<file path="src/rtl/mul_div_sequencer_if.sv">
// Purpose : handshake/operand/result bundle between a requester and mul_div_sequencer.
// Latency : pure wiring, no state.
// Backpressure: requester must hold off start while busy; a start seen while busy is dropped.
// Ports   : master drives start/op/operandA/operandB and reads busy/done/results;
//           slave (the sequencer) is the mirror image.
interface mul_div_sequencer_if #(
  parameter int WIDTH = 32
);
  logic             start;
  logic             op;
  logic [WIDTH-1:0] operandA;
  logic [WIDTH-1:0] operandB;
  logic             busy;
  logic             done;
  logic [WIDTH-1:0] resultHi;
  logic [WIDTH-1:0] resultLo;
  logic             divByZero;

  modport master (
    output start, op, operandA, operandB,
    input  busy, done, resultHi, resultLo, divByZero
  );

  modport slave (
    input  start, op, operandA, operandB,
    output busy, done, resultHi, resultLo, divByZero
  );
endinterface

</file>
<file path="src/rtl/mul_div_sequencer.sv">
// Purpose : unsigned MULTU/DIVU by iterating one bit per cycle on a shared add/sub ALU.
// Latency : start accepted at edge 0 -> done in cycle WIDTH+1 (cycle 1 for divide-by-zero).
// Backpressure: busy from the cycle after accept through DONE; start is ignored (not queued) while busy.
// Ports   : clk, resetN (sync, active-low); bus (slave modport) carries start/op/operands in,
//           busy/done/resultHi/resultLo/divByZero out. All outputs are registered.

// Small MIPS-style ALU: ctl[2] inverts B and injects the carry (subtract),
// ctl[1:0] selects and / or / sum. The single adder here is the only one in the block.
module mul_div_alu #(
  parameter int WIDTH = 33
) (
  input  logic [WIDTH-1:0] a,
  input  logic [WIDTH-1:0] b,
  input  logic [2:0]       ctl,
  output logic [WIDTH-1:0] y
);
  logic [WIDTH-1:0] bx;
  logic [WIDTH-1:0] sum;

  always_comb begin
    bx  = ctl[2] ? ~b : b;
    sum = a + bx + {{(WIDTH-1){1'b0}}, ctl[2]};
    case (ctl[1:0])
      2'b00:   y = a & bx;
      2'b01:   y = a | bx;
      default: y = sum;
    endcase
  end
endmodule

module mul_div_sequencer #(
  parameter int WIDTH = 32
) (
  input  logic                clk,
  input  logic                resetN,
  mul_div_sequencer_if.slave  bus
);
  localparam int CW = (WIDTH > 2) ? $clog2(WIDTH) : 1;

  localparam logic [1:0] IDLE = 2'd0;
  localparam logic [1:0] RUN  = 2'd1;
  localparam logic [1:0] DONE = 2'd2;

  localparam logic [2:0] ALU_ADD = 3'b010;
  localparam logic [2:0] ALU_SUB = 3'b110;

  logic [1:0]       state;
  logic [CW-1:0]    count;
  logic             op_q;
  logic [WIDTH-1:0] b_q;
  // acc is the partial-product high half (multiply) or partial remainder (divide);
  // lo is the multiplier being shifted out (multiply) or the quotient being shifted in (divide).
  logic [WIDTH:0]   acc;
  logic [WIDTH-1:0] lo;

  logic             busy_q;
  logic             done_q;
  logic [WIDTH-1:0] res_hi;
  logic [WIDTH-1:0] res_lo;
  logic             dbz_q;

  logic [WIDTH:0]   r_shl;
  logic [WIDTH:0]   alu_a;
  logic [WIDTH:0]   alu_y;
  logic [2:0]       alu_ctl;
  logic [WIDTH:0]   sum;
  logic [WIDTH:0]   acc_nxt;
  logic [WIDTH-1:0] lo_nxt;
  logic             last;

  // Divide shifts {R,Q} left before the trial subtract; multiply adds into acc as-is.
  assign r_shl   = {acc[WIDTH-1:0], lo[WIDTH-1]};
  assign alu_a   = op_q ? r_shl : acc;
  assign alu_ctl = op_q ? ALU_SUB : ALU_ADD;

  mul_div_alu #(.WIDTH(WIDTH+1)) u_alu (
    .a   (alu_a),
    .b   ({1'b0, b_q}),
    .ctl (alu_ctl),
    .y   (alu_y)
  );

  always_comb begin
    sum     = lo[0] ? alu_y : acc;
    acc_nxt = {1'b0, sum[WIDTH:1]};
    lo_nxt  = {sum[0], lo[WIDTH-1:1]};
    if (op_q) begin
      // Trial result negative (top bit set) means the divisor did not fit: restore.
      acc_nxt = alu_y[WIDTH] ? r_shl : alu_y;
      lo_nxt  = {lo[WIDTH-2:0], ~alu_y[WIDTH]};
    end
  end

  assign last = (count == CW'(WIDTH-1));

  always_ff @(posedge clk) begin
    if (!resetN) begin
      state  <= IDLE;
      count  <= '0;
      op_q   <= 1'b0;
      b_q    <= '0;
      acc    <= '0;
      lo     <= '0;
      busy_q <= 1'b0;
      done_q <= 1'b0;
      res_hi <= '0;
      res_lo <= '0;
      dbz_q  <= 1'b0;
    end else begin
      case (state)
        IDLE: begin
          done_q <= 1'b0;
          if (bus.start) begin
            op_q   <= bus.op;
            b_q    <= bus.operandB;
            acc    <= '0;
            lo     <= bus.operandA;
            count  <= '0;
            busy_q <= 1'b1;
            dbz_q  <= 1'b0;
            if (bus.op && (bus.operandB == '0)) begin
              // Divide by zero bypasses RUN; results published straight away.
              state  <= DONE;
              done_q <= 1'b1;
              res_hi <= bus.operandA;
              res_lo <= '1;
              dbz_q  <= 1'b1;
            end else begin
              state <= RUN;
            end
          end
        end
        RUN: begin
          acc   <= acc_nxt;
          lo    <= lo_nxt;
          count <= count + 1'b1;
          if (last) begin
            state  <= DONE;
            count  <= '0;
            done_q <= 1'b1;
            res_hi <= acc_nxt[WIDTH-1:0];
            res_lo <= lo_nxt;
          end
        end
        DONE: begin
          done_q <= 1'b0;
          busy_q <= 1'b0;
          state  <= IDLE;
        end
        default: begin
          state  <= IDLE;
          busy_q <= 1'b0;
          done_q <= 1'b0;
        end
      endcase
    end
  end

  assign bus.busy      = busy_q;
  assign bus.done      = done_q;
  assign bus.resultHi  = res_hi;
  assign bus.resultLo  = res_lo;
  assign bus.divByZero = dbz_q;
endmodule

</file>
<file path="src/flat_wrapper.sv">
// flat-port wrapper written by rule: the top's interface ports become plain ports
module mul_div_sequencer_flat 
#(
  parameter int WIDTH = 32
)
  (clk, resetN, bus_start, bus_op, bus_operandA, bus_operandB, bus_busy, bus_done, bus_resultHi, bus_resultLo, bus_divByZero);
  mul_div_sequencer_if #(.WIDTH(WIDTH)) bus_i ();
  input  logic clk;
  input  logic resetN;
  input wire logic [$bits(bus_i.start)-1:0] bus_start;
  input wire logic [$bits(bus_i.op)-1:0] bus_op;
  input wire logic [$bits(bus_i.operandA)-1:0] bus_operandA;
  input wire logic [$bits(bus_i.operandB)-1:0] bus_operandB;
  output wire logic [$bits(bus_i.busy)-1:0] bus_busy;
  output wire logic [$bits(bus_i.done)-1:0] bus_done;
  output wire logic [$bits(bus_i.resultHi)-1:0] bus_resultHi;
  output wire logic [$bits(bus_i.resultLo)-1:0] bus_resultLo;
  output wire logic [$bits(bus_i.divByZero)-1:0] bus_divByZero;
  assign bus_i.start = bus_start;
  assign bus_i.op = bus_op;
  assign bus_i.operandA = bus_operandA;
  assign bus_i.operandB = bus_operandB;
  assign bus_busy = bus_i.busy;
  assign bus_done = bus_i.done;
  assign bus_resultHi = bus_i.resultHi;
  assign bus_resultLo = bus_i.resultLo;
  assign bus_divByZero = bus_i.divByZero;
  mul_div_sequencer #(.WIDTH(WIDTH)) u_core (.clk(clk), .resetN(resetN), .bus(bus_i));
endmodule
</file>
<file path="config.mk">
export PLATFORM = asap7
export DESIGN_NAME = mul_div_sequencer_flat
export DESIGN_NICKNAME = d
export VERILOG_FILES = /design/src/rtl/mul_div_sequencer_if.sv /design/src/rtl/mul_div_sequencer.sv /design/src/flat_wrapper.sv
export SDC_FILE = /design/constraint.sdc
export NUM_CORES = 1
export LEC_CHECK = 0
export BUFFER_PORTS_ARGS = -buffer_cell BUFx2_ASAP7_75t_R
export CAP_MARGIN = 30
export CORE_ASPECT_RATIO = 1.4
export CORE_MARGIN = 3
export CORE_UTILIZATION = 55
export CORNER = TC
export DETAILED_ROUTE_END_ITERATION = 16
export PLACE_DENSITY = 0.76
export SYNTH_ARGS = -nofsm -noshare
export SYNTH_HDL_FRONTEND = slang
export SYNTH_HIERARCHICAL = 1
export SYNTH_MINIMUM_KEEP_SIZE = 0
export SYNTH_SLANG_ARGS = --single-unit
</file>
<file path="constraint.sdc">
# times in ps, capacitances in fF
create_clock -name clk -period 1160 [get_ports clk]
set_clock_uncertainty 5 [all_clocks]
set_input_delay 58 -clock clk [delete_from_list [all_inputs] [get_ports clk]]
set_output_delay 58 -clock clk [all_outputs]
set_load 1 [all_outputs]
</file>
* After elaboration in Yosys (flattened, before gate mapping)
Index checks and enable logic that the tools add are counted.
Widths: inputs -> output; s select.
** Cells by class
- $add $sub $neg :: 3
- Equality and inequality tests :: 6
- Mux-type cells :: 33
- Bitwise operators :: 5
- Reduce and logical (&&, ||, !) cells :: 10
** Operators by type and width (number)
- $mux 32 :: 8
- $mux 33 :: 6
- $pmux 32 s2 :: 3
- $pmux 33 s2 :: 2
- $add 33x1->33 :: 1
- $add 33x33->33 :: 1
- $and 33x33->33 :: 1
- $not 32->33 :: 1
- $or 33x33->33 :: 1
- $logic_not 32->1 :: 1
- $mux 5 :: 2
- $pmux 5 s2 :: 1
- $reduce_and 2->1 :: 4
- $mux 2 :: 3
- $add 5x1->5 const B :: 1
- $eq 5x5->1 const B :: 1
- $eq 2x1->1 const B :: 2
- $logic_not 2->1 :: 2
- $mux 1 :: 4
- $ne 2x1->1 const B :: 2
- $pmux 1 s2 :: 2
- $pmux 2 s2 :: 1
- $reduce_and 4->1 :: 1
- $mux 3 :: 1
- 4 further kinds :: 5
** Word-level totals
- Flip-flop bits (word level) :: 172
- Input port bits :: 68
- Logic and storage cells :: 68

* Depth between registers and ports, before layout
Gate-level depths: netlist of the first run.
- Depth after elaboration :: 9
- Mapped depth :: 26

* Cells and area by module
Netlist of the first run, hierarchy kept.
** By module, submodules not included
- mul_div_sequencer :: instances 1, cells each 1213, area an instance 140.055 um2
- mul_div_alu :: instances 1, cells each 798, area an instance 85.206 um2

* Worst setup path after synthesis of the first run
No wires, ideal clock.
- Kind :: reg2reg
- From :: reg u_core.op_q
- To :: reg u_core.res_hi[31], in the netlist u_core/bus.resultHi[31]
- Library setup time :: 6.8 ps
- Arrival time :: 832.6 ps
- Path slack :: 315.7 ps
- Cell stages (with the launch flop) :: 27
- Path buffers :: 9
- Cells stage by stage :: DFFHQNx1 -> BUFx2 -> INVx1 -> BUFx2 -> BUFx2 -> BUFx6f -> BUFx6f -> BUFx3 -> BUFx2 -> BUFx2 -> XOR2x2 -> FAx1 -> INVx1 -> AND2x2 -> MAJx2 -> OA211x2 -> NOR2x1 -> OAI21x1 -> AO21x1 -> AO22x1 -> OR3x1 -> INVx1 -> BUFx2 -> OA21x2 -> AOI211x1 -> AO21x1 -> OA211x2
** Between the ends
- Cells in the longest elaborated chain, start to end :: 9
- Elaborated cells between the ends (all ways) :: 13
- Those cells by class :: add/sub (2); mux (9); bitwise (2)
** RTL lines
- start: declaration :: RTL line mul_div_sequencer.sv:49 : logic op_q;
- start signal: assignment :: RTL line mul_div_sequencer.sv:114 : op_q <= bus.op;
- $mux 3 :: RTL line mul_div_sequencer.sv:74 : assign alu_ctl = op_q ? ALU_SUB : ALU_ADD;
- $mux 33 :: RTL line mul_div_sequencer.sv:21 : bx = ctl[2] ? ~b : b;
- $add 33x33->33 :: RTL line mul_div_sequencer.sv:22 : sum = a + bx + {{(WIDTH-1){1'b0}}, ctl[2]};
- $add 33x1->33 :: RTL line mul_div_sequencer.sv:22
- $pmux 33 s2 * :: RTL line mul_div_sequencer.sv:23 : case (ctl[1:0])
- named net u_core.alu_y[32] :: RTL line mul_div_sequencer.sv:64 : logic [WIDTH:0] alu_y;
- $mux 33, on equally long branches :: RTL line mul_div_sequencer.sv:84, mul_div_sequencer.sv:89
- $mux 33 * :: RTL line mul_div_sequencer.sv:87 : if (op_q) begin
- $mux 32 * :: RTL line mul_div_sequencer.sv:137 : if (last) begin
- $pmux 32 s2 * :: RTL line mul_div_sequencer.sv:110 : case (state)
- end signal: assignment :: RTL line mul_div_sequencer.sv:125 : res_hi <= bus.operandA;
- end signal: assignment :: RTL line mul_div_sequencer.sv:141 : res_hi <= acc_nxt[WIDTH-1:0];
- end: declaration :: RTL line mul_div_sequencer.sv:58 : logic [WIDTH-1:0] res_hi;
Mark *: on every way through the listed nets, which the timed path passes. The rest lies on a longest branch. The select of a mux whose other input is x is not followed.
A chain may end at the register's enable or synchronous reset.

* Final worst setup path of the first run
Same ends and word-level chain as after synthesis.

==> results of run 1 <==
layer usage:
layer	GRT usage	up-vias	part of all wire
M7	0	-	0
M6	0	0	0
M5	0.0228	6	0.036
M4	0.0197	134	0.087
M3	0.187	1083	0.50
M2	0.202	9542	0.38
M1	-	7015	-
layout make-up:
cell class	count	area share
Tie cell	6	0.00110
Timing Repair Buffer	181	0.0577
Tap cell	174	0.0212
Inverter	213	0.0393
Multi-Input combinational cell	1458	0.635
Clock inverter	11	0.00968
Sequential cell	172	0.209
Clock buffer	21	0.0266
cells in the mapped netlist (all sizes together), types with 2 or more instances:
library cell,instances,share of area
AOI22,7,0.0045
NAND3,11,0.0084
OR2,23,0.0089
AO31,4,0.0041
AOI21,60,0.031
XNOR2,38,0.027
OA21,148,0.067
INV,213,0.041
NOR2,84,0.033
OR3,96,0.037
AND3,70,0.027
XOR2,61,0.044
AOI211,6,0.0047
DFFHQN,172,0.22
AO22,6,0.0036
AOI221,2,0.0018
AND5,2,0.0010
AO21,287,0.11
OA211,118,0.061
MAJ,36,0.021
NAND2,119,0.046
AO221,47,0.030
OR4,10,0.0045
AND4,2,0.00091
OR5,2,0.0010
OAI21,16,0.0083
AO211,3,0.0031
AO32,24,0.012
BUF,166,0.060
OA222,2,0.0016
AND2,168,0.065
path summary, 6_finish.rpt:
| check | start | end | slack, ps | depth (start not counted) |
|---|---|---|---|---|
| setup / recovery | u_core/op_q$_SDFFE_PN0P_ | u_core/bus.resultHi[31]$_SDFFE_PN0P_ | 185 | 18 |
| hold / removal | bus_operandA[8] | u_core/lo[8]$_SDFFE_PN0P_ | 14 | 3 |
| setup reg to reg | u_core/op_q$_SDFFE_PN0P_ | u_core/bus.resultHi[31]$_SDFFE_PN0P_ | 185 | 18 |
| hold reg to reg | u_core/bus.divByZero$_SDFFE_PN0P_ | u_core/bus.divByZero$_SDFFE_PN0P_ | 56 | 1 |
kinds of logic (layout without fill, tap and decap cells):
kind of cell | after synthesis | count (layout) | synth area share
compound gates | 734 | 734 | 0.349
simple gates | 588 | 588 | 0.234
buf+inv | 379 | 426 | 0.102
flops | 172 | 172 | 0.223
xor+xnor | 99 | 99 | 0.0706
fa+ha+maj | 37 | 37 | 0.0219
other cells | 2 | 6 | 0.000388
worst register-to-register path: stages (launching register included):
cell and delay, ps:
DFFHQNx3_ASAP7_75t_R 130, INVx4_ASAP7_75t_R 105, BUFx3_ASAP7_75t_R 85, XNOR2x2_ASAP7_75t_R 106
XNOR2x2_ASAP7_75t_R 35, AND2x2_ASAP7_75t_R 27, AND3x1_ASAP7_75t_R 30, AND3x1_ASAP7_75t_R 29
AND2x2_ASAP7_75t_R 24, AO21x1_ASAP7_75t_R 26, AO22x1_ASAP7_75t_R 25, OR3x1_ASAP7_75t_R 16
BUFx3_ASAP7_75t_R 44, INVx1_ASAP7_75t_R 115, NAND2x1_ASAP7_75t_R 50, OA21x2_ASAP7_75t_R 28
AOI211x1_ASAP7_75t_R 23, AO21x1_ASAP7_75t_R 31, OA211x2_ASAP7_75t_R 31
metrics by stage:
stage / cell area [sq um] / worst slack (ps) / cells / total power [W] / hold slack [ps]
floorplan: 225 / 316 / 2015 / 0.000504 / 51.6
global placement: 228 / 234 / 2170 / 0.000528 / 53.6
detailed placement: 228 / 233 / 2171 / 0.000532 / 55.6
CTS: 240 / 219 / 2236 / 0.000741 / 9.06
global route: 240 / 163 / 2236 / 0.000764 / 11.6
finish: 240 / 185 / 2236 / 0.000743 / 14.5
what timing repair did:
action,in CTS,in global routing
resized for setup,0,0
hold buffers,33,0
endpoints found under the hold margin,33,0
endpoints found under the setup margin,0,0
power by group through the flow:
stage / Clock [W] / Sequential [W] / Combinational, W
4_1_cts: 0.000212 / 0.000209 / 0.000321
5_1_grt: 0.000217 / 0.000209 / 0.000337
2_1_floorplan: 0 / 0.000211 / 0.000293
6_report: 0.000211 / 0.000209 / 0.000324
3_3_place_gp: 0 / 0.000214 / 0.000314
3_5_place_dp: 0 / 0.000214 / 0.000318
sequential cells by signal, summed over array words and instances (netlist names):
signal,cells
u_core/acc,33
u_core/state,2
u_core/bus.resultLo,32
u_core/bus.divByZero,1
u_core/b_q,32
u_core/count,5
u_core/op_q,1
u_core/bus.busy,1
u_core/bus.resultHi,32
u_core/lo,32
u_core/bus.done,1
==> impl_summary.txt, run 1 <==
----------------------------------------------------
[Worst setup path]
  Delay contributed by the slowest stage of the critical path ... 130 ps
  Critical path type ... register to register
  Critical Path, Cell by Cell ... INVx4 -> BUFx3 -> XNOR2x2 -> XNOR2x2 -> AND2x2 -> AND3x1 -> AND3x1 -> AND2x2 -> AO21x1 -> AO22x1 -> OR3x1 -> BUFx3 -> INVx1 -> NAND2x1 -> OA21x2 -> AOI211x1 -> AO21x1 -> OA211x2
  Data required time at the worst endpoint ... 1226 ps
  Arrival time reported for the critical path endpoint ... 1042 ps
  Critical Path Slowest Stage Cell ... DFFHQNx3_ASAP7_75t_R
  Kind of cell adding the most delay to the critical path ... buffers and inverters
  Critical path fanouts, max ... 59
  Crit path capture type ... register
  CP startpoint kind ... register
  CP Buf/Inv Count ... 4

[Floorplanning]
  Horizontal extent of the die ... 23.1 microns
  Starting Density ... 0.562
  Placement Rows ... 87
  Height of the die ... 29.9 microns
  Die area ... 692 sq um
  Total core area ... 401 sq um
  IO Pins ... 135

[STA]
  Final worst path period share ... 0.841
  Final number of hold-violating endpoints ... 0
  RSZ-0062 raised after global routing ... no
  Total negative slack for setup checks ... 0 ps
  Final-report setup violation count ... 0
  Crit path time final ... 975 ps
  Max-slew headroom at the worst pin ... 0.174
  Max Transition Viols Final ... 0
  Achievable Freq ... 1.03 GHz
  Worst-Margin Slew ... 264 ps

[Cells and area]
  Leading cell types in the layout, fill and taps excluded ... AO21x1_ASAP7_75t_R, INVx1_ASAP7_75t_R, DFFHQNx1_ASAP7_75t_R, AND2x2_ASAP7_75t_R, BUFx2_ASAP7_75t_R
  Area occupied by registers ... 50.2 sq um
  Commonest non-fill, non-tap cell in the layout ... AO21x1_ASAP7_75t_R
  Area grow syn2layout ... 6.36%
  Post-route core utilization ... 0.598
  Count of fill cells added during filler insertion ... 2153
  Share of layout cells above drive strength 1 ... 0.400
  Final layout net count ... 2118
  Multi-input gate area ... 152 sq um
  Diodes inserted ... 0

[Route]
  M3 WL post-DR ... 2660 microns
  DRC violation count after routing ... 0
  Final WL ... 5350 microns
  Violation count after the first detailed-route iteration ... 520
  Number of nets still failing antenna checks after routing ... 0
  Per-cell routed wire length ... 2.39 microns
  Detail Route M4 WL ... 466 microns
  Drt pass-1 iters ... 6
  Vias ... 17780
  Ratio of routed vias to standard cells ... 7.95
  M2 Wirelength ... 2040 microns

[Logic synthesis]
  Post-Synthesis Cells ... 2011
  Yosys synthesis warning count ... 34
  Post-synthesis sequential element count ... 172
  Synth unique cells ... 48
  Post-synth top flop ... DFFHQNx1_ASAP7_75t_R
  Synthesized cell area ... 225 sq um
  Share of flip-flops with an asynchronous set or reset after synthesis ... 0
  Average cell area after synthesis ... 0.112 sq um
  Sequential element share of the synthesized area ... 0.223

[Power and ir drop]
  Gate power share ... 0.435
  Power per Cell Area ... 3100 nW/um^2
  Leak ... 218 nW
  Internal power consumption ... 0.000481 W
  Switching pwr ... 0.000262 W
  Proportion of total power due to net switching ... 0.353
  Clk network pwr share ... 0.284
  Max IR drop VDD ... 0.00144 V
  Part of the power in registers ... 0.281

[Status]
  Status ... completed

[Clock network]
  Source-to-sink clock delay at the later pin of the worst-skew pair ... 86 ps
  H-tree lvl count ... 4
  Clock root buffer master ... BUFx8_ASAP7_75t_R
  Clock buffer depth ... 2
  Clock buffer count from CTS ... 17
  Setup Buffers After CTS ... 0
  Clock transition at the register clock pins on the worst setup and hold paths after CTS ... 16 ps
  TritonCTS clock tree ... done
  Total clock sinks ... 172

[Place]
  GP Congestion ... 0.605
  HPWL after DPL ... 4000 microns
  # port buffers ... 134

[GRT]
  Global-route congestion overflow total ... 0
  First-pass GRT wire length ... 8210 microns
  Tot GR Track Use ... 0.0897
  Number of global-route vias before repair ... 15782
  Pin count of the biggest net entering global routing ... 82

[Worst hold path]
  Hold/Removal Path Class ... primary input to register

[Flow run]
  Max-cap check violation count ... 0

----------------------------------------------------
No activity file was read; power rests on OpenSTA's default activity.
==> run 2: changes to the inputs <==
==> constraint.sdc (replaced) <==
# times in ps, capacitances in fF
create_clock -name clk -period 950 [get_ports clk]
set_clock_uncertainty 5 [all_clocks]
set_input_delay 47.5 -clock clk [delete_from_list [all_inputs] [get_ports clk]]
set_output_delay 47.5 -clock clk [all_outputs]
set_load 1 [all_outputs]
==> run 2 against run 1 <==
Net effect: sequential cell count stayed put; setup slack got worse by 39 ps; sequential share of layout area shrank 0.24 points; design area grew 1.2%; non-clock buffer count rose by 32; register-to-register slack got worse by 39 ps; critical path type unchanged; largest cell class unchanged; critical path depth did not move.
==> impl_summary.txt, run 2 (same netlist as run 1, synthesis figures left out) <==
----------------------------------------------------
[Status]
  Status ... completed

[Floorplanning]
  Die area ... 692 sq um
  IO Pins ... 135
  Total core area ... 401 sq um
  Height of the die ... 29.9 microns
  Starting Density ... 0.562
  Placement Rows ... 87
  Horizontal extent of the die ... 23.1 microns

[Clock network]
  Clock buffer depth ... 2
  Source-to-sink clock delay at the later pin of the worst-skew pair ... 89 ps
  Clock transition at the register clock pins on the worst setup and hold paths after CTS ... 16 ps
  H-tree lvl count ... 4
  Post-cts resize count ... 0
  Total clock sinks ... 172
  Clock root buffer master ... BUFx8_ASAP7_75t_R
  TritonCTS clock tree ... done
  Clock buffer count from CTS ... 17

[Cells and area]
  Diodes inserted ... 0
  Share of layout cells above drive strength 1 ... 0.409
  Final layout net count ... 2150
  Area grow syn2layout ... 7.59%
  Leading cell types in the layout, fill and taps excluded ... AO21x1_ASAP7_75t_R, INVx1_ASAP7_75t_R, BUFx2_ASAP7_75t_R, DFFHQNx1_ASAP7_75t_R, AND2x2_ASAP7_75t_R
  Max FFs per register ... 33
  Register with the most flip-flops ... u_core/acc
  Commonest non-fill, non-tap cell in the layout ... AO21x1_ASAP7_75t_R
  Post-route core utilization ... 0.605

[Power and ir drop]
  Power per Cell Area ... 3810 nW/um^2
  Leak ... 221 nW
  Overall power after layout ... 0.000924 W
  Max IR drop VDD ... 0.00193 V

[STA]
  Max Transition Viols Final ... 0
  Crit path time final ... 804 ps
  Final worst-path setup slack ... 146 ps
  Final worst path period share ... 0.846
  Achievable Freq ... 1.24 GHz
  RSZ-0062 raised after global routing ... no
  Worst-Margin Slew ... 251 ps
  Final-report setup violation count ... 0
  Final number of hold-violating endpoints ... 0
  Total negative slack for setup checks ... 0 ps
  Max-slew headroom at the worst pin ... 0.216

[GRT]
  Number of global-route vias before repair ... 16062
  Global-route congestion overflow total ... 0
  Pin count of the biggest net entering global routing ... 100
  M4 track demand over resource ... 0.0188
  Tot GR Track Use ... 0.0913
  Busiest layer in global routing ... M2
  M2 routing resource usage after global routing ... 0.202
  First-pass GRT wire length ... 8330 microns
  Fraction of M3 tracks used by global routing ... 0.196

[Route]
  Number of nets still failing antenna checks after routing ... 0
  Per-cell routed wire length ... 2.42 microns
  Drt pass-1 iters ... 4
  Vias ... 18104
  Final WL ... 5480 microns
  DRC violation count after routing ... 0
  Violation count after the first detailed-route iteration ... 465
  Ratio of routed vias to standard cells ... 7.98

[Place]
  Worst-case setup slack after placement ... 194 ps
  GP Congestion ... 0.595
  HPWL after DPL ... 4070 microns
  # port buffers ... 134

[Worst setup path]
  Critical path fanouts, max ... 82
  Critical path type ... register to register
  Data required time at the worst endpoint ... 1006 ps
  Start of the worst register-to-register path ... u_core/op_q$_SDFFE_PN0P_
  Crit path capture type ... register
  Kind of cell adding the most delay to the critical path ... compound AO/OA/AOI/OAI gates
  Arrival time reported for the critical path endpoint ... 860 ps
  Critical Path Slowest Stage Cell ... DFFHQNx3_ASAP7_75t_R
  CP Buf/Inv Count ... 3
  Worst setup path startpoint ... u_core/op_q$_SDFFE_PN0P_
  Delay contributed by the slowest stage of the critical path ... 98 ps
  CP startpoint kind ... register
  Critical Path, Cell by Cell ... BUFx6f -> NAND2x1 -> OA21x2 -> XNOR2x2 -> NAND2x1 -> OAI21x1 -> OA211x2 -> NOR2x1 -> OAI21x1 -> AO21x1 -> AO22x1 -> OR3x1 -> INVx1 -> BUFx3 -> AO21x1 -> OA211x2 -> AO21x1 -> OA211x2

[Flow run]
  Max-cap check violation count ... 0

[Worst hold path]
  Hold/Removal Path Class ... primary input to register
  Hold path startpoint ... bus_operandA[23]

----------------------------------------------------
run 2: power breakdown:
part           total [W]  internal [W]  switching [W]  leakage, nW
Clock           0.000271      0.000161       0.000110         12.6
Combinational   0.000400      0.000195       0.000204          169
Sequential      0.000254      0.000241      0.0000123         38.5
Total           0.000924      0.000597       0.000326          221
run 2: worst paths after layout:
check / end / slack (ps) / cells after the start
hold reg to reg: u_core/bus.divByZero$_SDFFE_PN0P_ / 55 / 1
hold / removal: u_core/lo[23]$_SDFFE_PN0P_ / 5 / 3
setup / recovery: u_core/bus.resultHi[3]$_SDFFE_PN0P_ / 146 / 18
setup reg to reg: u_core/bus.resultHi[3]$_SDFFE_PN0P_ / 146 / 18
run 2: worst register-to-register path, delay by kind of cell (launching register included):
family                    cells  stage delay [ps]
buffers and inverters         3              149
xor gates and xnor gates      1               50
DFF                           1               98
and+or+nand+nor               4              164
AOI/OAI and AO/OA            10              311
run 2: routing by layer:
metal	wire [microns]	up-vias
M1	-	7079
M2	2050	9776
M3	2790	1132
M4	480	115
M5	161	2
M6	0	0
M7	0	-
run 2: final cells by class:
class / instances / area (sq um)
tie cells: 6 / 0.262
fillers: 2161 / 158
repair buffers: 213 / 16.0
clock inverters: 12 / 2.68
inverters: 213 / 9.40
flip-flops and latches: 172 / 50.2
well taps: 174 / 5.07
multi-input cells: 1458 / 152
clock buffers: 20 / 6.62
run 2: repair_timing:
item	CTS	global route
hold endpoints to repair	41	0
hold buffers	64	0
setup buffers	0	0
run 2: per-stage QoR:
stage               hold slack, ps  std cells  area (sq um)
floorplan                     51.6       2015           225
global placement              53.9       2172           228
detailed placement            55.6       2172           228
CTS                         0.0695       2268           242
global route                  1.69       2268           242
finish                        5.04       2268           242
==> run 3: changes to the inputs <==
--- a/config.mk
+++ b/config.mk
@@ -12,7 +12,7 @@
 export CORE_UTILIZATION = 55
 export CORNER = TC
 export DETAILED_ROUTE_END_ITERATION = 16
-export PLACE_DENSITY = 0.76
+export PLACE_DENSITY = 0.79
 export SYNTH_ARGS = -nofsm -noshare
 export SYNTH_HDL_FRONTEND = slang
 export SYNTH_HIERARCHICAL = 1
==> constraint.sdc (replaced) <==
# times in ps, capacitances in fF
create_clock -name clk -period 652 [get_ports clk]
set_clock_uncertainty 5 [all_clocks]
set_input_delay 32.6 -clock clk [delete_from_list [all_inputs] [get_ports clk]]
set_output_delay 32.6 -clock clk [all_outputs]
set_load 1 [all_outputs]
==> run 3 against run 2 <==
Net effect: critical path depth down 1; the flow now finishes with violations (negative setup slack); routed wire length up 2.0%; final cell count up 4.3%; sequential power up 46%; sequential share of layout area down 0.68 points.
==> impl_summary.txt, run 3 (same netlist as run 1, synthesis figures left out) <==
----------------------------------------------------
[Status]
  Status ... finished, violations left
  Violated checks ... negative setup slack

[Worst setup path]
  Critical path fanouts, max ... 21
  Data required time at the worst endpoint ... 719 ps
  CP Buf/Inv Count ... 3
  Delay contributed by the slowest stage of the critical path ... 90 ps
  Arrival time reported for the critical path endpoint ... 720 ps
  Crit path capture type ... register
  Critical Path Slowest Stage Cell ... DFFHQNx3_ASAP7_75t_R
  Worst path most repeated cell ... OA211x2_ASAP7_75t_R
  Kind of cell adding the most delay to the critical path ... compound AO/OA/AOI/OAI gates
  Critical Path, Cell by Cell ... BUFx3 -> BUFx8 -> OA21x2 -> BUFx3 -> AO21x1 -> AO221x1 -> AO32x1 -> OA211x2 -> OA211x2 -> AO211x2 -> AO32x1 -> OR3x1 -> AND2x2 -> OR3x1 -> OA211x2 -> AO21x1 -> OA211x2
  CP startpoint kind ... register
  Critical path type ... register to register

[STA]
  Final-report setup violation count ... 1
  Total negative slack for setup checks ... -1.17 ps
  Max Transition Viols Final ... 0
  Achievable Freq ... 1.53 GHz
  Crit path time final ... 653 ps
  Final worst path period share ... 1.00
  RSZ-0062 raised after global routing ... yes
  Max-slew headroom at the worst pin ... 0.241
  Final number of hold-violating endpoints ... 0
  Final worst hold slack ... 8.74 ps
  Final worst-path setup slack ... -1.17 ps
  Worst-Margin Slew ... 243 ps

[Cells and area]
  Leading cell types in the layout, fill and taps excluded ... AO21x1_ASAP7_75t_R, BUFx2_ASAP7_75t_R, INVx1_ASAP7_75t_R, DFFHQNx1_ASAP7_75t_R, AND2x2_ASAP7_75t_R
  Count of fill cells added during filler insertion ... 2116
  Diodes inserted ... 0
  Register with the most flip-flops ... u_core/acc
  Share of layout cells above drive strength 1 ... 0.437
  Commonest non-fill, non-tap cell in the layout ... AO21x1_ASAP7_75t_R
  Area grow syn2layout ... 11.2%
  Final layout net count ... 2247
  Max FFs per register ... 33

[Clock network]
  Clock transition at the register clock pins on the worst setup and hold paths after CTS ... 14 ps
  Source-to-sink clock delay at the later pin of the worst-skew pair ... 86 ps
  Clock buffer depth ... 2
  H-tree lvl count ... 4
  Total clock sinks ... 172
  Clock root buffer master ... BUFx8_ASAP7_75t_R
  Clock buffer count from CTS ... 17
  TritonCTS clock tree ... done

[Route]
  Violation count after the first detailed-route iteration ... 462
  M3 WL post-DR ... 2880 microns
  M2 Wirelength ... 2010 microns
  Ratio of routed vias to standard cells ... 7.84
  Vias ... 18536
  Detail Route M4 WL ... 497 microns
  Final WL ... 5590 microns
  Per-cell routed wire length ... 2.36 microns
  Drt pass-1 iters ... 5
  Number of nets still failing antenna checks after routing ... 0
  DRC violation count after routing ... 0

[GRT]
  First-pass GRT wire length ... 8400 microns
  Global-route congestion overflow total ... 0
  Number of global-route vias before repair ... 16428
  Pin count of the biggest net entering global routing ... 100
  Tot GR Track Use ... 0.0918

[Floorplanning]
  Height of the die ... 29.9 microns
  IO Pins ... 135
  Starting Density ... 0.562
  Placement Rows ... 87
  Horizontal extent of the die ... 23.1 microns
  Die area ... 692 sq um
  Total core area ... 401 sq um

[Place]
  GP Congestion ... 0.592
  HPWL after DPL ... 4090 microns
  # port buffers ... 134

[Worst hold path]
  Hold/Removal Path Class ... primary input to register

[Flow run]
  Max-cap check violation count ... 0

[Power and ir drop]
  Max IR drop VDD ... 0.00303 V
  Leak ... 233 nW
  Power per Cell Area ... 5370 nW/um^2

----------------------------------------------------
run 3: cell types whose count changed in the layout (fill, tap and decap cells not counted), moves of 2 or more:
| cell | previous run | this run |
|---|---|---|
| BUFx24_ASAP7_75t_R | 3 | 0 |
| BUFx2_ASAP7_75t_R | 197 | 235 |
| BUFx6f_ASAP7_75t_R | 4 | 9 |
| INVx6_ASAP7_75t_R | 1 | 4 |
| BUFx10_ASAP7_75t_R | 0 | 8 |
| BUFx8_ASAP7_75t_R | 1 | 4 |
| NAND2x2_ASAP7_75t_R | 0 | 2 |
| BUFx3_ASAP7_75t_R | 12 | 58 |
| INVx8_ASAP7_75t_R | 3 | 0 |
| NAND2x1_ASAP7_75t_R | 119 | 117 |
run 3: final cells by class:
class / instances / area, sq um / share of cell area
inverter: 213 / 9.45 / 0.0377
clock inverter: 10 / 1.91 / 0.00762
multi-input combinational: 1458 / 152 / 0.608
sequential: 172 / 50.2 / 0.200
clock buffer: 22 / 6.20 / 0.0247
tie: 6 / 0.262 / 0.00105
tap: 174 / 5.07 / 0.0202
timing repair buffer: 310 / 25.2 / 0.101
run 3: timing repair:
| item | in CTS | in global routing |
|---|---|---|
| setup buffers | 0 | 26 |
| resized for setup | 1 | 15 |
| hold buffers | 100 | 1 |
| hold endpoints to repair | 96 | 1 |
| pin swaps | 0 | 5 |
| setup endpoints to repair | 1 | 48 |
| gates cloned | 0 | 4 |
run 3: tightest hold or removal path, stage by stage:
cell and delay (ps):
BUFx2_ASAP7_75t_R 15, BUFx2_ASAP7_75t_R 19, AO21x1_ASAP7_75t_R 20, OA21x2_ASAP7_75t_R 22
run 3: through the flow:
stage | std cells | worst slack (ps) | area, sq um | util | power [W]
floorplan | 2015 | -65.1 | 227 | - | 0.000903
global placement | 2201 | 8.53 | 232 | 0.578 | 0.000953
detailed placement | 2202 | 0.890 | 232 | 0.578 | 0.000961
CTS | 2334 | 0.416 | 247 | 0.617 | 0.00133
global route | 2365 | -9.89 | 251 | 0.625 | 0.00138
finish | 2365 | -1.17 | 251 | 0.625 | 0.00135
run 3: routing by layer:
layer,global-route usage,vias up
M4,0.0209,135
M7,0,-
M3,0.196,1109
M5,0.0259,2
M1,-,7274
M2,0.198,10016
M6,0,0
run 3: final timing paths:
check                                    startpoint                              endpoint  slack [ps]  cells after the start
setup / recovery           u_core/op_q$_SDFFE_PN0P_  u_core/bus.resultHi[26]$_SDFFE_PN0P_          -1                     17
hold / removal                     bus_operandA[29]            u_core/lo[29]$_SDFFE_PN0P_           9                      4
setup reg to reg           u_core/op_q$_SDFFE_PN0P_  u_core/bus.resultHi[26]$_SDFFE_PN0P_          -1                     17
hold reg to reg   u_core/bus.divByZero$_SDFFE_PN0P_     u_core/bus.divByZero$_SDFFE_PN0P_          56                      1
run 3: report_power, final:
part	switching (W)	internal [W]	total, W
sequential	0.0000176	0.000352	0.000370
clock	0.000150	0.000211	0.000361
combinational	0.000306	0.000309	0.000615
